## src/rtl/mmio_uart_tx_if.sv

```systemverilog
// Core data-store bus slice seen by the memory-mapped UART transmitter.
// The core drives the store strobe, address and data; the UART returns the
// window-select flag and the status read word for the top-level read mux.
interface mmio_uart_tx_if;
  logic        MemWrite;
  logic [31:0] DataAddr;
  logic [31:0] WriteData;
  logic        rd_sel;
  logic [31:0] RdData;

  modport master (
    output MemWrite,
    output DataAddr,
    output WriteData,
    input  rd_sel,
    input  RdData
  );

  modport slave (
    input  MemWrite,
    input  DataAddr,
    input  WriteData,
    output rd_sel,
    output RdData
  );
endinterface

```

## src/rtl/mmio_uart_tx.sv

```systemverilog
// Memory-mapped UART transmitter.
// Window: BASE_ADDR+0 TXDATA (write pushes a byte), BASE_ADDR+4 STATUS
// (read: full/empty/busy/ovf/count; write bit3=1 clears ovf).
// Bytes are queued in a circular FIFO and sent as 8N1 frames on tx.
// Optional feature: define UART_TX_PARITY_EN to insert an even-parity bit
// between the data bits and the stop bit (STATUS bit13 then reads 1).
module mmio_uart_tx #(
  parameter logic [31:0] BASE_ADDR    = 32'h0000_0400,
  parameter int unsigned CLKS_PER_BIT = 16,
  parameter int unsigned FIFO_DEPTH   = 8
) (
  input  logic          clk,
  input  logic          reset,
  mmio_uart_tx_if.slave bus,
  output logic          tx
);

  localparam int unsigned PW = (FIFO_DEPTH > 1) ? $clog2(FIFO_DEPTH) : 1;
  localparam int unsigned CW = PW + 1;
  localparam int unsigned BW = (CLKS_PER_BIT > 1) ? $clog2(CLKS_PER_BIT) : 1;
  localparam logic [BW-1:0] BAUD_LAST = BW'(CLKS_PER_BIT - 1);
  localparam logic [CW-1:0] DEPTH_C   = CW'(FIFO_DEPTH);
  localparam logic [29:0]   TXDATA_WA = BASE_ADDR[31:2];
  localparam logic [29:0]   STATUS_WA = BASE_ADDR[31:2] + 30'd1;

`ifdef UART_TX_PARITY_EN
  typedef enum logic [2:0] {IDLE, START, DATA, PARITY, STOP} state_t;
  localparam logic PARITY_EN = 1'b1;
`else
  typedef enum logic [1:0] {IDLE, START, DATA, STOP} state_t;
  localparam logic PARITY_EN = 1'b0;
`endif

  state_t        state_q, state_d;
  logic [BW-1:0] baud_q, baud_d;
  logic [2:0]    bit_idx_q, bit_idx_d;
  logic [7:0]    shift_q, shift_d;
  logic          tx_q, tx_d;
  logic [PW-1:0] wr_ptr_q, wr_ptr_d;
  logic [PW-1:0] rd_ptr_q, rd_ptr_d;
  logic [CW-1:0] count_q, count_d;
  logic          ovf_q, ovf_d;
`ifdef UART_TX_PARITY_EN
  logic          parity_q, parity_d;
`endif

  logic [7:0]    mem_q [FIFO_DEPTH];

  logic          hit_txdata;
  logic          hit_status;
  logic          push_req;
  logic          push;
  logic          pop;
  logic          full;
  logic          empty;
  logic          baud_last;
  logic [7:0]    head;
  logic [31:0]   status;
  logic          unused_bits;

  // Address decode works on word addresses; byte-lane bits are ignored.
  assign hit_txdata  = (bus.DataAddr[31:2] == TXDATA_WA);
  assign hit_status  = (bus.DataAddr[31:2] == STATUS_WA);
  assign bus.rd_sel  = (bus.DataAddr[31:3] == BASE_ADDR[31:3]);
  assign unused_bits = ^{bus.DataAddr[1:0], bus.WriteData[31:8]};

  assign full      = (count_q == DEPTH_C);
  assign empty     = (count_q == '0);
  assign push_req  = bus.MemWrite & hit_txdata;
  assign push      = push_req & ~full;
  assign head      = mem_q[rd_ptr_q];
  assign baud_last = (baud_q == BAUD_LAST);
  assign tx        = tx_q;

  // Status word assembled from pre-edge register state.
  always_comb begin
    status        = '0;
    status[0]     = full;
    status[1]     = empty;
    status[2]     = (state_q != IDLE);
    status[3]     = ovf_q;
    status[12:4]  = 9'(count_q);
    status[13]    = PARITY_EN;
    bus.RdData    = hit_status ? status : '0;
  end

  // Serialiser next-state: frame sequencing, baud timing and FIFO pop.
  // tx_d is the line level for the state being entered, so tx is registered
  // and changes exactly on the state/bit edge.
  always_comb begin
    state_d   = state_q;
    baud_d    = baud_q;
    bit_idx_d = bit_idx_q;
    shift_d   = shift_q;
    tx_d      = tx_q;
    pop       = 1'b0;
    case (state_q)
      IDLE: begin
        tx_d   = 1'b1;
        baud_d = '0;
        if (!empty) begin
          pop     = 1'b1;
          shift_d = head;
          state_d = START;
          tx_d    = 1'b0;
        end
      end
      START: begin
        if (baud_last) begin
          baud_d    = '0;
          bit_idx_d = '0;
          state_d   = DATA;
          tx_d      = shift_q[0];
        end else begin
          baud_d = baud_q + 1'b1;
        end
      end
      DATA: begin
        if (baud_last) begin
          baud_d = '0;
          if (bit_idx_q == 3'd7) begin
`ifdef UART_TX_PARITY_EN
            state_d = PARITY;
            tx_d    = parity_q;
`else
            state_d = STOP;
            tx_d    = 1'b1;
`endif
          end else begin
            bit_idx_d = bit_idx_q + 3'd1;
            shift_d   = shift_q >> 1;
            tx_d      = shift_q[1];
          end
        end else begin
          baud_d = baud_q + 1'b1;
        end
      end
`ifdef UART_TX_PARITY_EN
      PARITY: begin
        if (baud_last) begin
          baud_d  = '0;
          state_d = STOP;
          tx_d    = 1'b1;
        end else begin
          baud_d = baud_q + 1'b1;
        end
      end
`endif
      STOP: begin
        if (baud_last) begin
          baud_d = '0;
          if (!empty) begin
            pop     = 1'b1;
            shift_d = head;
            state_d = START;
            tx_d    = 1'b0;
          end else begin
            state_d = IDLE;
            tx_d    = 1'b1;
          end
        end else begin
          baud_d = baud_q + 1'b1;
        end
      end
      default: begin
        state_d = IDLE;
        baud_d  = '0;
        tx_d    = 1'b1;
      end
    endcase
  end

`ifdef UART_TX_PARITY_EN
  // Even parity of the byte captured with each pop.
  always_comb begin
    parity_d = parity_q;
    if (pop) begin
      parity_d = ^head;
    end
  end
`endif

  // FIFO pointers, occupancy and sticky overflow flag.
  always_comb begin
    wr_ptr_d = wr_ptr_q + PW'(push);
    rd_ptr_d = rd_ptr_q + PW'(pop);
    count_d  = count_q + CW'(push) - CW'(pop);
    ovf_d    = ovf_q;
    if (push_req && full) begin
      ovf_d = 1'b1;
    end else if (bus.MemWrite && hit_status && bus.WriteData[3]) begin
      ovf_d = 1'b0;
    end
  end

  // All control state registers, synchronous reset aborts any frame.
  always_ff @(posedge clk) begin
    if (reset) begin
      state_q   <= IDLE;
      baud_q    <= '0;
      bit_idx_q <= '0;
      shift_q   <= '0;
      tx_q      <= 1'b1;
      wr_ptr_q  <= '0;
      rd_ptr_q  <= '0;
      count_q   <= '0;
      ovf_q     <= 1'b0;
`ifdef UART_TX_PARITY_EN
      parity_q  <= 1'b0;
`endif
    end else begin
      state_q   <= state_d;
      baud_q    <= baud_d;
      bit_idx_q <= bit_idx_d;
      shift_q   <= shift_d;
      tx_q      <= tx_d;
      wr_ptr_q  <= wr_ptr_d;
      rd_ptr_q  <= rd_ptr_d;
      count_q   <= count_d;
      ovf_q     <= ovf_d;
`ifdef UART_TX_PARITY_EN
      parity_q  <= parity_d;
`endif
    end
  end

  // FIFO storage; contents need no reset since the pointers define validity.
  always_ff @(posedge clk) begin
    if (push && !reset) begin
      mem_q[wr_ptr_q] <= bus.WriteData[7:0];
    end
  end

endmodule

```

## src/flat_wrapper.sv

```systemverilog
// flat-port wrapper written by rule: the top's interface ports become plain ports
module mmio_uart_tx_flat 
#(
  parameter logic [31:0] BASE_ADDR    = 32'h0000_0400,
  parameter int unsigned CLKS_PER_BIT = 16,
  parameter int unsigned FIFO_DEPTH   = 8
)
  (clk, reset, tx, bus_MemWrite, bus_DataAddr, bus_WriteData, bus_rd_sel, bus_RdData);
  mmio_uart_tx_if bus_i ();
  input  logic clk;
  input  logic reset;
  output logic tx;
  input wire logic [$bits(bus_i.MemWrite)-1:0] bus_MemWrite;
  input wire logic [$bits(bus_i.DataAddr)-1:0] bus_DataAddr;
  input wire logic [$bits(bus_i.WriteData)-1:0] bus_WriteData;
  output wire logic [$bits(bus_i.rd_sel)-1:0] bus_rd_sel;
  output wire logic [$bits(bus_i.RdData)-1:0] bus_RdData;
  assign bus_i.MemWrite = bus_MemWrite;
  assign bus_i.DataAddr = bus_DataAddr;
  assign bus_i.WriteData = bus_WriteData;
  assign bus_rd_sel = bus_i.rd_sel;
  assign bus_RdData = bus_i.RdData;
  mmio_uart_tx #(.BASE_ADDR(BASE_ADDR), .CLKS_PER_BIT(CLKS_PER_BIT), .FIFO_DEPTH(FIFO_DEPTH)) u_core (.clk(clk), .reset(reset), .bus(bus_i), .tx(tx));
endmodule
```

## config.mk

```make
export PLATFORM = asap7
export DESIGN_NAME = mmio_uart_tx_flat
export DESIGN_NICKNAME = d
export VERILOG_FILES = /design/src/rtl/mmio_uart_tx_if.sv /design/src/rtl/mmio_uart_tx.sv /design/src/flat_wrapper.sv
export SDC_FILE = /design/constraint.sdc
export NUM_CORES = 1
export LEC_CHECK = 0
export BUFFER_PORTS_ARGS = -buffer_cell BUFx2_ASAP7_75t_R
export CAP_MARGIN = 20
export CORE_MARGIN = 1.5
export CORE_UTILIZATION = 26
export CORNER = BC
export CTS_BUF_LIST = BUFx4_ASAP7_75t_R BUFx8_ASAP7_75t_R
export DETAILED_ROUTE_END_ITERATION = 10
export HOLD_SLACK_MARGIN = 8.0
export SLEW_MARGIN = 40
export SYNTH_ARGS = -nofsm -noshare
export SYNTH_HDL_FRONTEND = slang
export SYNTH_SLANG_ARGS = --single-unit
```

## constraint.sdc

```tcl
# times in ps, capacitances in fF
create_clock -name clk -period 250 [get_ports clk]
set_input_delay 37.5 -clock clk [delete_from_list [all_inputs] [get_ports clk]]
set_output_delay 37.5 -clock clk [all_outputs]
set_load 1 [all_outputs]
```

==> impl_metrics.yaml, run 1 <==
status:
  outcome: "finished, final reports clean"
global_route:
  grt_pass1_vias: 4469
  grt_pass1_wl_mm: 2.19
  track_usage: 0.0436
  overflow: 0
  grt_max_degree: 61
power:
  vdd_ir_drop_max_mv: 5.34
  sequentialPowerShare: 0.404
  switching_power_mw: 0.565
  power.internal_mw: 1.13
  clockPowerShare: 0.188
  switching_share: 0.334
  power_leakage_nw: 54.7
  p_total_mw: 1.69
  combPwrFrac: 0.408
  power_density_nw_per_um2: 21200
logic_synthesis:
  syn_area_per_cell_sq_um: 0.126
  ys_seq_area_frac: 0.371
  synth_cell_type_count: 39
  synth-simple-area-share: 0.279
  synth_xor_area_frac: 0.0197
  yosysWarnings: 1
  yosys_register_bits: 93
  synthArstFlopShare: 0
  ys.flop_type: "DFFHQNx1"
  synth_comb_area_leader: "simple AND/OR/NAND/NOR gates"
  synthesis.area_sq_um: 73.1
  synthCells: 582
  synthAdderAreaFrac: 0
  synth-compound-area-share: 0.212
route:
  wl_per_cell_um: 1.84
  wl_mm: 1.39
  drc_errors: 0
  vias: 4899
  drt_iter0_markers: 111
  first_pass_iters: 3
  ant_nets: 0
  vias_per_cell: 6.50
cts:
  cts-buffers-inserted: 9
  cts.sinks: 93
  clk_pin_slew_worst_paths_ps: 21
  tritoncts: "done"
  root_buffer: "BUFx4"
  insertion_delay_ps: 49
  clock_path_buffers: 2
  cts_max_level: 3
critical_path:
  cp_data_required_time_ps: 213
  worstSetupEndpointType: "output pin"
  r2r_start: "u_core.count_q[1]"
  cp-start-kind: "primary input"
  path_class: "in2out"
  cp_data_arrival_time_ps: 196
  path_max_fanout: 8
  startpoint: "bus_DataAddr[6]"
floorplan:
  die_h_um: 19.8
  die_width_um: 19.8
  rows: 61
  initial_core_util: 0.265
  dieArea_sq_um: 391
  boundaryPins: 101
  design.core.area_sq_um: 276
job:
  cap_violations: 0
timing:
  drv_slew: 0
  rsz0062_at_grt: "false"
  worst_clock_skew_ps: 3.30
  finalHoldViolCount: 0
  worstMarginPinSlew_ps: 92.3
  period_minus_slack_ps: 233
  finalSetupTns_ps: 0
  max_slew_margin: 0.712
  setup_violations: 0
  fmax_ghz: 4.29
  period_share: 0.932
final_layout:
  finalNonFillerCells: 754
  area_growth_syn_to_layout_pct: 9.13
  fin_util: 0.289
  nets: 695
  mostFrequentLayoutCell: "NAND2x1"
  n_antenna_cell: 0
  drive_above_1_share: 0.375
  mostFrequentLayoutCells: "NAND2x1, DFFHQNx1, OA21x2, INVx1, BUFx2"
min_path:
  hold_start: "bus_WriteData[0]"
  hold_class: "in2reg"
place:
  dp_hpwl_um: 993
  place_inst: 736
  gp_congestion: 0.521
  io_buffers: 50
-- critical path, stage by stage --
cell and delay [ps]:
BUFx2 12, OR4x1 26, OR5x1 41, NOR3x1 28
NAND2x1 23, NOR2x1 11, BUFx2 15
-- cells in the mapped netlist, types with 5 or more instances --
library cell,instances,share of area
OR3x1,30,0.036
XNOR2x2,7,0.015
BUFx3,6,0.0072
OR5x1,7,0.011
OA21x2,71,0.099
NAND2x1,113,0.14
OA222x2,5,0.012
AO21x1,8,0.0096
BUFx2,47,0.047
DFFHQNx1,93,0.37
OR4x1,13,0.018
NOR2x1,16,0.019
AND2x2,10,0.012
AND3x1,14,0.017
OA211x2,37,0.059
INVx1,53,0.032
BUFx6f,6,0.012
-- registers in the layout (all words and copies together), names as in the netlist --
| name | count |
|---|---|
| u_core.tx | 1 |
| u_core.count_q | 4 |
| u_core.baud_q | 4 |
| u_core.bit_idx_q | 3 |
| u_core.wr_ptr_q | 3 |
| u_core.shift_q | 8 |
| u_core.state_q | 2 |
| u_core.rd_ptr_q | 3 |
| u_core.ovf_q | 1 |
| u_core.mem_q | 64 |
-- metal layers --
metal	track usage	up-vias	routed length, um
M7	0	-	0
M6	0	0	0
M5	0.0164	0	92
M4	0.0160	57	77
M3	0.0757	170	584
M2	0.107	2661	636
M1	-	2011	-
-- kinds of logic after synthesis --
| kind of cell | count (synthesis) |
|---|---|
| DFF | 93 |
| other | 1 |
| AOI/OAI and AO/OA | 137 |
| and+or+nand+nor | 222 |
| buffers and inverters | 120 |
| xor gates and xnor gates | 9 |
-- power groups by stage --
stage / clock network (mW) / logic, mW / registers (mW)
floorplan: 0 / 0.602 / 0.705
global placement: 0 / 0.687 / 0.708
detailed placement: 0 / 0.688 / 0.708
CTS: 0.326 / 0.689 / 0.684
global route: 0.341 / 0.722 / 0.688
finish: 0.319 / 0.690 / 0.684
-- worst paths after layout --
check                            end  slack [ps]  depth (start not counted)
setup / recovery       bus_RdData[6]          17                          7
hold / removal    u_core.mem_q[5][0]          11                          2
setup reg to reg  u_core.mem_q[6][6]          22                          7
hold reg to reg   u_core.mem_q[3][5]          45                          2
-- per-stage QoR --
step	cell area [sq um]	hold WS, ps	setup slack (ps)
final	79.8	10.6	17.0
after CTS	79.6	8.11	14.8
after detailed placement	78.0	44.8	1.12
after floorplan	74.1	42.9	15.0
after global placement	78.0	44.9	1.92
after global routing	79.8	8.38	9.90
-- final cells by class --
cell class | count | area (sq um)
clock buffer | 10 | 1.09
clock inverter | 5 | 0.437
tie | 24 | 1.05
sequential | 93 | 27.1
fill | 1275 | 196
multi-input combinational | 368 | 37.3
inverter | 53 | 2.32
timing repair buffer | 79 | 6.90
tap | 122 | 3.56
-- timing repair --
action,CTS,global route
setup buffers,0,0
gates resized for setup,0,0
endpoints found under the hold margin,0,9
hold buffers,0,3
Power figures use the tool's default switching activity.
==> inputs of run 2 (changes only) <==
--- a/config.mk
+++ b/config.mk
@@ -6,5 +6,5 @@
 export NUM_CORES = 1
 export LEC_CHECK = 0
-export BUFFER_PORTS_ARGS = -buffer_cell BUFx2_ASAP7_75t_R
+export BUFFER_PORTS_ARGS = -buffer_cell BUFx4_ASAP7_75t_R
 export CAP_MARGIN = 20
 export CORE_MARGIN = 1.5
==> constraint.sdc (replaced) <==
# times in ps, capacitances in fF
create_clock -name clk -period 250 [get_ports clk]
set_input_delay 12.5 -clock clk [delete_from_list [all_inputs] [get_ports clk]]
set_output_delay 12.5 -clock clk [all_outputs]
set_load 1 [all_outputs]
==> run 2 against run 1 <==
Worst hold slack worse by 0.55 ps. Register-to-register slack hardly changed. Combinational power is 2% higher. Design area is 3.1% higher. Via count is 0.88% higher.
==> impl_metrics.yaml, run 2 (same netlist as run 1, synthesis figures left out) <==
place:
  place_inst: 729
  dp_hpwl_um: 967
  gp_congestion: 0.515
  placed_area_sq_um: 78.8
  io_buffers: 50
final_layout:
  mostFrequentLayoutCells: "NAND2x1, DFFHQNx1, OA21x2, BUFx4, INVx1"
  n_antenna_cell: 0
  nets: 705
  top_register: "u_core.mem_q"
  reg_top3: "u_core.mem_q x64, u_core.shift_q x8"
  fin_area_sq_um: 82.2
  drive_above_1_share: 0.386
  finalNonFillerCells: 765
  mostFrequentLayoutCell: "NAND2x1"
  area_growth_syn_to_layout_pct: 12.5
  largest_reg_flops: 64
cts:
  cts-buffers-inserted: 9
  cts_resized: 0
  cts_max_level: 3
  hold_buffers: 20
  tritoncts: "done"
  clock_path_buffers: 2
  clk_pin_slew_worst_paths_ps: 22
  cts.sinks: 93
  root_buffer: "BUFx4"
  insertion_delay_ps: 50
  postCtsSetupBuffers: 0
route:
  vias_per_cell: 6.46
  wl_mm: 1.39
  drc_errors: 0
  vias: 4942
  ant_nets: 0
  drt_iter0_markers: 94
  wl_per_cell_um: 1.81
  first_pass_iters: 2
power:
  switching_power_mw: 0.575
  switching_share: 0.336
  sequentialPowerShare: 0.400
  power_density_nw_per_um2: 20800
  clockPowerShare: 0.190
  power.internal_mw: 1.14
  power_leakage_nw: 55.8
  vdd_ir_drop_max_mv: 6.51
  combPwrFrac: 0.410
timing:
  fmax_ghz: 4.37
  drv_slew: 0
  worstMarginPinSlew_ps: 86.2
  max_slew_margin: 0.731
  period_share: 0.916
  setup_violations: 0
  rsz0062_at_grt: "false"
  finalSetupTns_ps: 0
  period_minus_slack_ps: 229
  worst_clock_skew_ps: 4.56
  hold_slack_ps: 10.0
  finalHoldViolCount: 0
global_route:
  grt_pass1_wl_mm: 2.16
  overflow: 0
  grt_max_degree: 61
  track_usage: 0.0423
  grt_pass1_vias: 4478
floorplan:
  dieArea_sq_um: 391
  initial_core_util: 0.265
  die_h_um: 19.8
  rows: 61
  design.core.area_sq_um: 276
  boundaryPins: 101
  die_width_um: 19.8
status:
  outcome: "finished, final reports clean"
critical_path:
  path_max_fanout: 16
  cp_data_arrival_time_ps: 271
  worstSetupEndpointType: "flop"
  slowest_stage: "DFFHQNx1"
  crit_path_max_incr_delay_ps: 50
  crit_chain: "AND3x1 -> AND2x2 -> OR5x2 -> OR3x1 -> BUFx6f -> NAND2x1 -> OA21x2"
  path_class: "reg2reg"
  cp-start-kind: "flop"
  cp_data_required_time_ps: 292
min_path:
  hold_class: "in2reg"
job:
  cap_violations: 0
[run 2: area by class of cell]
| type | count | area (sq um) |
|---|---|---|
| Clock buffer | 10 | 1.02 |
| Timing Repair Buffer | 89 | 8.86 |
| Fill cell | 1306 | 193 |
| Sequential cell | 93 | 27.1 |
| Clock inverter | 6 | 0.977 |
| Multi-Input combinational cell | 368 | 37.3 |
| Tie cell | 24 | 1.05 |
| Inverter | 53 | 2.32 |
| Tap cell | 122 | 3.56 |
[run 2: worst paths after layout]
path | start | to | slack, ps | depth (start not counted)
max | u_core.count_q[1] | u_core.mem_q[2][4] | 21 | 7
min | reset | u_core.count_q[2] | 10 | 4
max reg2reg | u_core.count_q[1] | u_core.mem_q[2][4] | 21 | 7
min reg2reg | u_core.mem_q[7][3] | u_core.mem_q[7][3] | 45 | 2
[run 2: critical path: cells and delay by family, from the launching register on]
family          cells  cell delay, ps
simple gates        5             127
flops               1              50
buf+inv             1              19
compound gates      1              16
[run 2: per-stage QoR]
step                setup slack [ps]  total power, mW   util
global route                    15.5             1.77  0.298
global placement                17.7             1.40  0.286
detailed placement              16.5             1.41  0.286
finish                          20.9             1.71  0.298
CTS                             24.0             1.72  0.298
floorplan                       23.6             1.31      -
[run 2: power groups by stage]
| stage | Combinational, mW | Clock [mW] | Sequential (mW) |
|---|---|---|---|
| floorplan | 0.602 | 0 | 0.705 |
| global route | 0.735 | 0.346 | 0.689 |
| detailed placement | 0.696 | 0 | 0.709 |
| CTS | 0.705 | 0.332 | 0.685 |
| global placement | 0.694 | 0 | 0.710 |
| finish | 0.703 | 0.325 | 0.685 |
[run 2: metal layers]
layer,wire length (um),global-route usage,up-vias
M1,-,-,2032
M4,77,0.0127,60
M7,0,0,-
M6,0,0,0
M3,592,0.0768,177
M2,627,0.102,2673
M5,88,0.0166,0
==> inputs of run 3 (changes only) <==
RECOVER_POWER = 25   (was not set)
SLEW_MARGIN = 0   (was 40)
clock period = 265 ps   (was 250 ps; I/O delays follow)
==> run 3 against run 2 <==
Maximum frequency decreased by 2.8%. Critical path depth unchanged. Count of clock-buffer cells in the layout decreased by 1. Worst hold slack improved by 3.2 ps. Combinational power decreased by 8.8%. Global-route usage increased by 0.085 points. Clock skew decreased by 0.46 ps. Power decreased by 7.2%. Worst setup slack improved by 8.3 ps. Critical path type unchanged. Sequential power decreased by 5.1%. Cell count decreased by 0.26%.
==> impl_metrics.yaml, run 3 (same netlist as run 1, synthesis figures left out) <==
status:
  outcome: "finished, final reports clean"
route:
  ant_nets: 0
  vias_per_cell: 6.57
  wl_m3_um: 583
  wl_mm: 1.40
  first_pass_iters: 3
  route.m4.wl_um: 87
  routedLengthm2_um: 637
  drt_iter0_markers: 89
  drc_errors: 0
  wl_per_cell_um: 1.83
  vias: 5011
  top_layer: "M5"
critical_path:
  cp_data_required_time_ps: 306
  worstSetupEndpointType: "flop"
  cp-start-kind: "flop"
  path_max_fanout: 16
  path_class: "reg2reg"
  cp_data_arrival_time_ps: 277
final_layout:
  n_antenna_cell: 0
  mostFrequentLayoutCell: "NAND2x1"
  fillers: 1290
  fin_util: 0.295
  area_growth_syn_to_layout_pct: 11.3
  multiInputGateArea_sq_um: 37.3
  mostFrequentLayoutCells: "NAND2x1, DFFHQNx1, OA21x2, BUFx4, INVx1"
  seq_area_sq_um: 27.1
  nets: 704
  largest_reg_flops: 64
  top_register: "u_core.mem_q"
  fin_area_sq_um: 81.4
  drive_above_1_share: 0.384
  reg_top3: "u_core.mem_q x64, u_core.shift_q x8"
cts:
  tritoncts: "done"
  cts_max_level: 3
  insertion_delay_ps: 50
  cts-buffers-inserted: 9
  clock_path_buffers: 2
  root_buffer: "BUFx4"
  clk_pin_slew_worst_paths_ps: 24
  cts_resized: 0
  cts.sinks: 93
floorplan:
  initial_core_util: 0.265
  boundaryPins: 101
  design.core.area_sq_um: 276
  die_h_um: 19.8
  rows: 61
  dieArea_sq_um: 391
  die_width_um: 19.8
power:
  switching_power_mw: 0.540
  sequentialPowerShare: 0.409
  combPwrFrac: 0.403
  power_density_nw_per_um2: 19500
  switching_share: 0.340
  power_leakage_nw: 53.9
  vdd_ir_drop_max_mv: 4.63
  power.internal_mw: 1.05
  clockPowerShare: 0.188
timing:
  finalSetupTns_ps: 0
  max_slew_margin: 0.754
  finalHoldViolCount: 0
  hold_slack_ps: 13.3
  period_minus_slack_ps: 236
  final.setup.worst_slack_ps: 29.3
  worstMarginPinSlew_ps: 78.6
  setup_violations: 0
  fmax_ghz: 4.24
  worst_clock_skew_ps: 4.10
  rsz0062_at_grt: "false"
  drv_slew: 0
  period_share: 0.890
global_route:
  overflow: 0
  grt_pass1_wl_mm: 2.21
  grt_max_degree: 50
  grt_pass1_vias: 4525
  track_usage: 0.0432
place:
  io_buffers: 50
  gp_congestion: 0.514
  placed_area_sq_um: 77.9
  dp_hpwl_um: 966
  place_ws_ps: 28.6
job:
  cap_violations: 0
min_path:
  hold_class: "in2reg"
run 3: cell types whose count changed in the layout (fill, tap and decap cells not counted):
cell | before | now
INVx5 | 1 | 0
BUFx2 | 20 | 25
CKINVDCx6p67 | 1 | 0
INVx4 | 0 | 3
INVx3 | 2 | 1
BUFx3 | 13 | 12
BUFx24 | 1 | 0
CKINVDCx5p33 | 1 | 2
INVx2 | 1 | 0
BUFx6f | 5 | 1
BUFx4 | 60 | 59
run 3: final timing paths:
| check | startpoint | endpoint | slack, ps | cells past startpoint |
|---|---|---|---|---|
| max | u_core.count_q[1] | u_core.mem_q[4][0] | 29 | 7 |
| min | bus_WriteData[4] | u_core.mem_q[1][4] | 13 | 4 |
| max reg2reg | u_core.count_q[1] | u_core.mem_q[4][0] | 29 | 7 |
| min reg2reg | u_core.mem_q[5][0] | u_core.mem_q[5][0] | 45 | 2 |
run 3: per-stage QoR:
stage               power, mW  std cells
finish                   1.59        763
global route             1.64        763
CTS                      1.60        763
detailed placement       1.31        726
global placement         1.31        726
floorplan                1.23        605
run 3: what timing repair did:
action                                 CTS  global route
hold buffers                            22             0
endpoints found under the hold margin   79             0
setup buffers                            0             0
run 3: power by group through the flow:
| stage | combinational [mW] | clock [mW] | sequential [mW] |
|---|---|---|---|
| after global routing | 0.672 | 0.318 | 0.653 |
| after detailed placement | 0.637 | 0 | 0.673 |
| after floorplan | 0.568 | 0 | 0.665 |
| after CTS | 0.646 | 0.304 | 0.650 |
| after global placement | 0.637 | 0 | 0.673 |
| final | 0.641 | 0.299 | 0.650 |
run 3: area by class of cell:
type,count,area share
Tie cell,24,0.0129
Sequential cell,93,0.333
Clock inverter,6,0.0120
Inverter,53,0.0285
Multi-Input combinational cell,368,0.459
Timing Repair Buffer,88,0.0998
Tap cell,122,0.0437
Clock buffer,9,0.0113
run 3: per-layer routing:
layer	up-vias	GRT usage
M1	2029	-
M2	2704	0.108
M3	221	0.0765
M4	57	0.0132
M5	0	0.0144
M6	0	0
M7	-	0
run 3: critical path: stages (launching register included):
cell	delay, ps
DFFHQNx1	50
AND3x1	26
AND2x2	24
OR5x2	39
OR3x1	23
BUFx3	23
NAND2x1	14
OA21x2	17
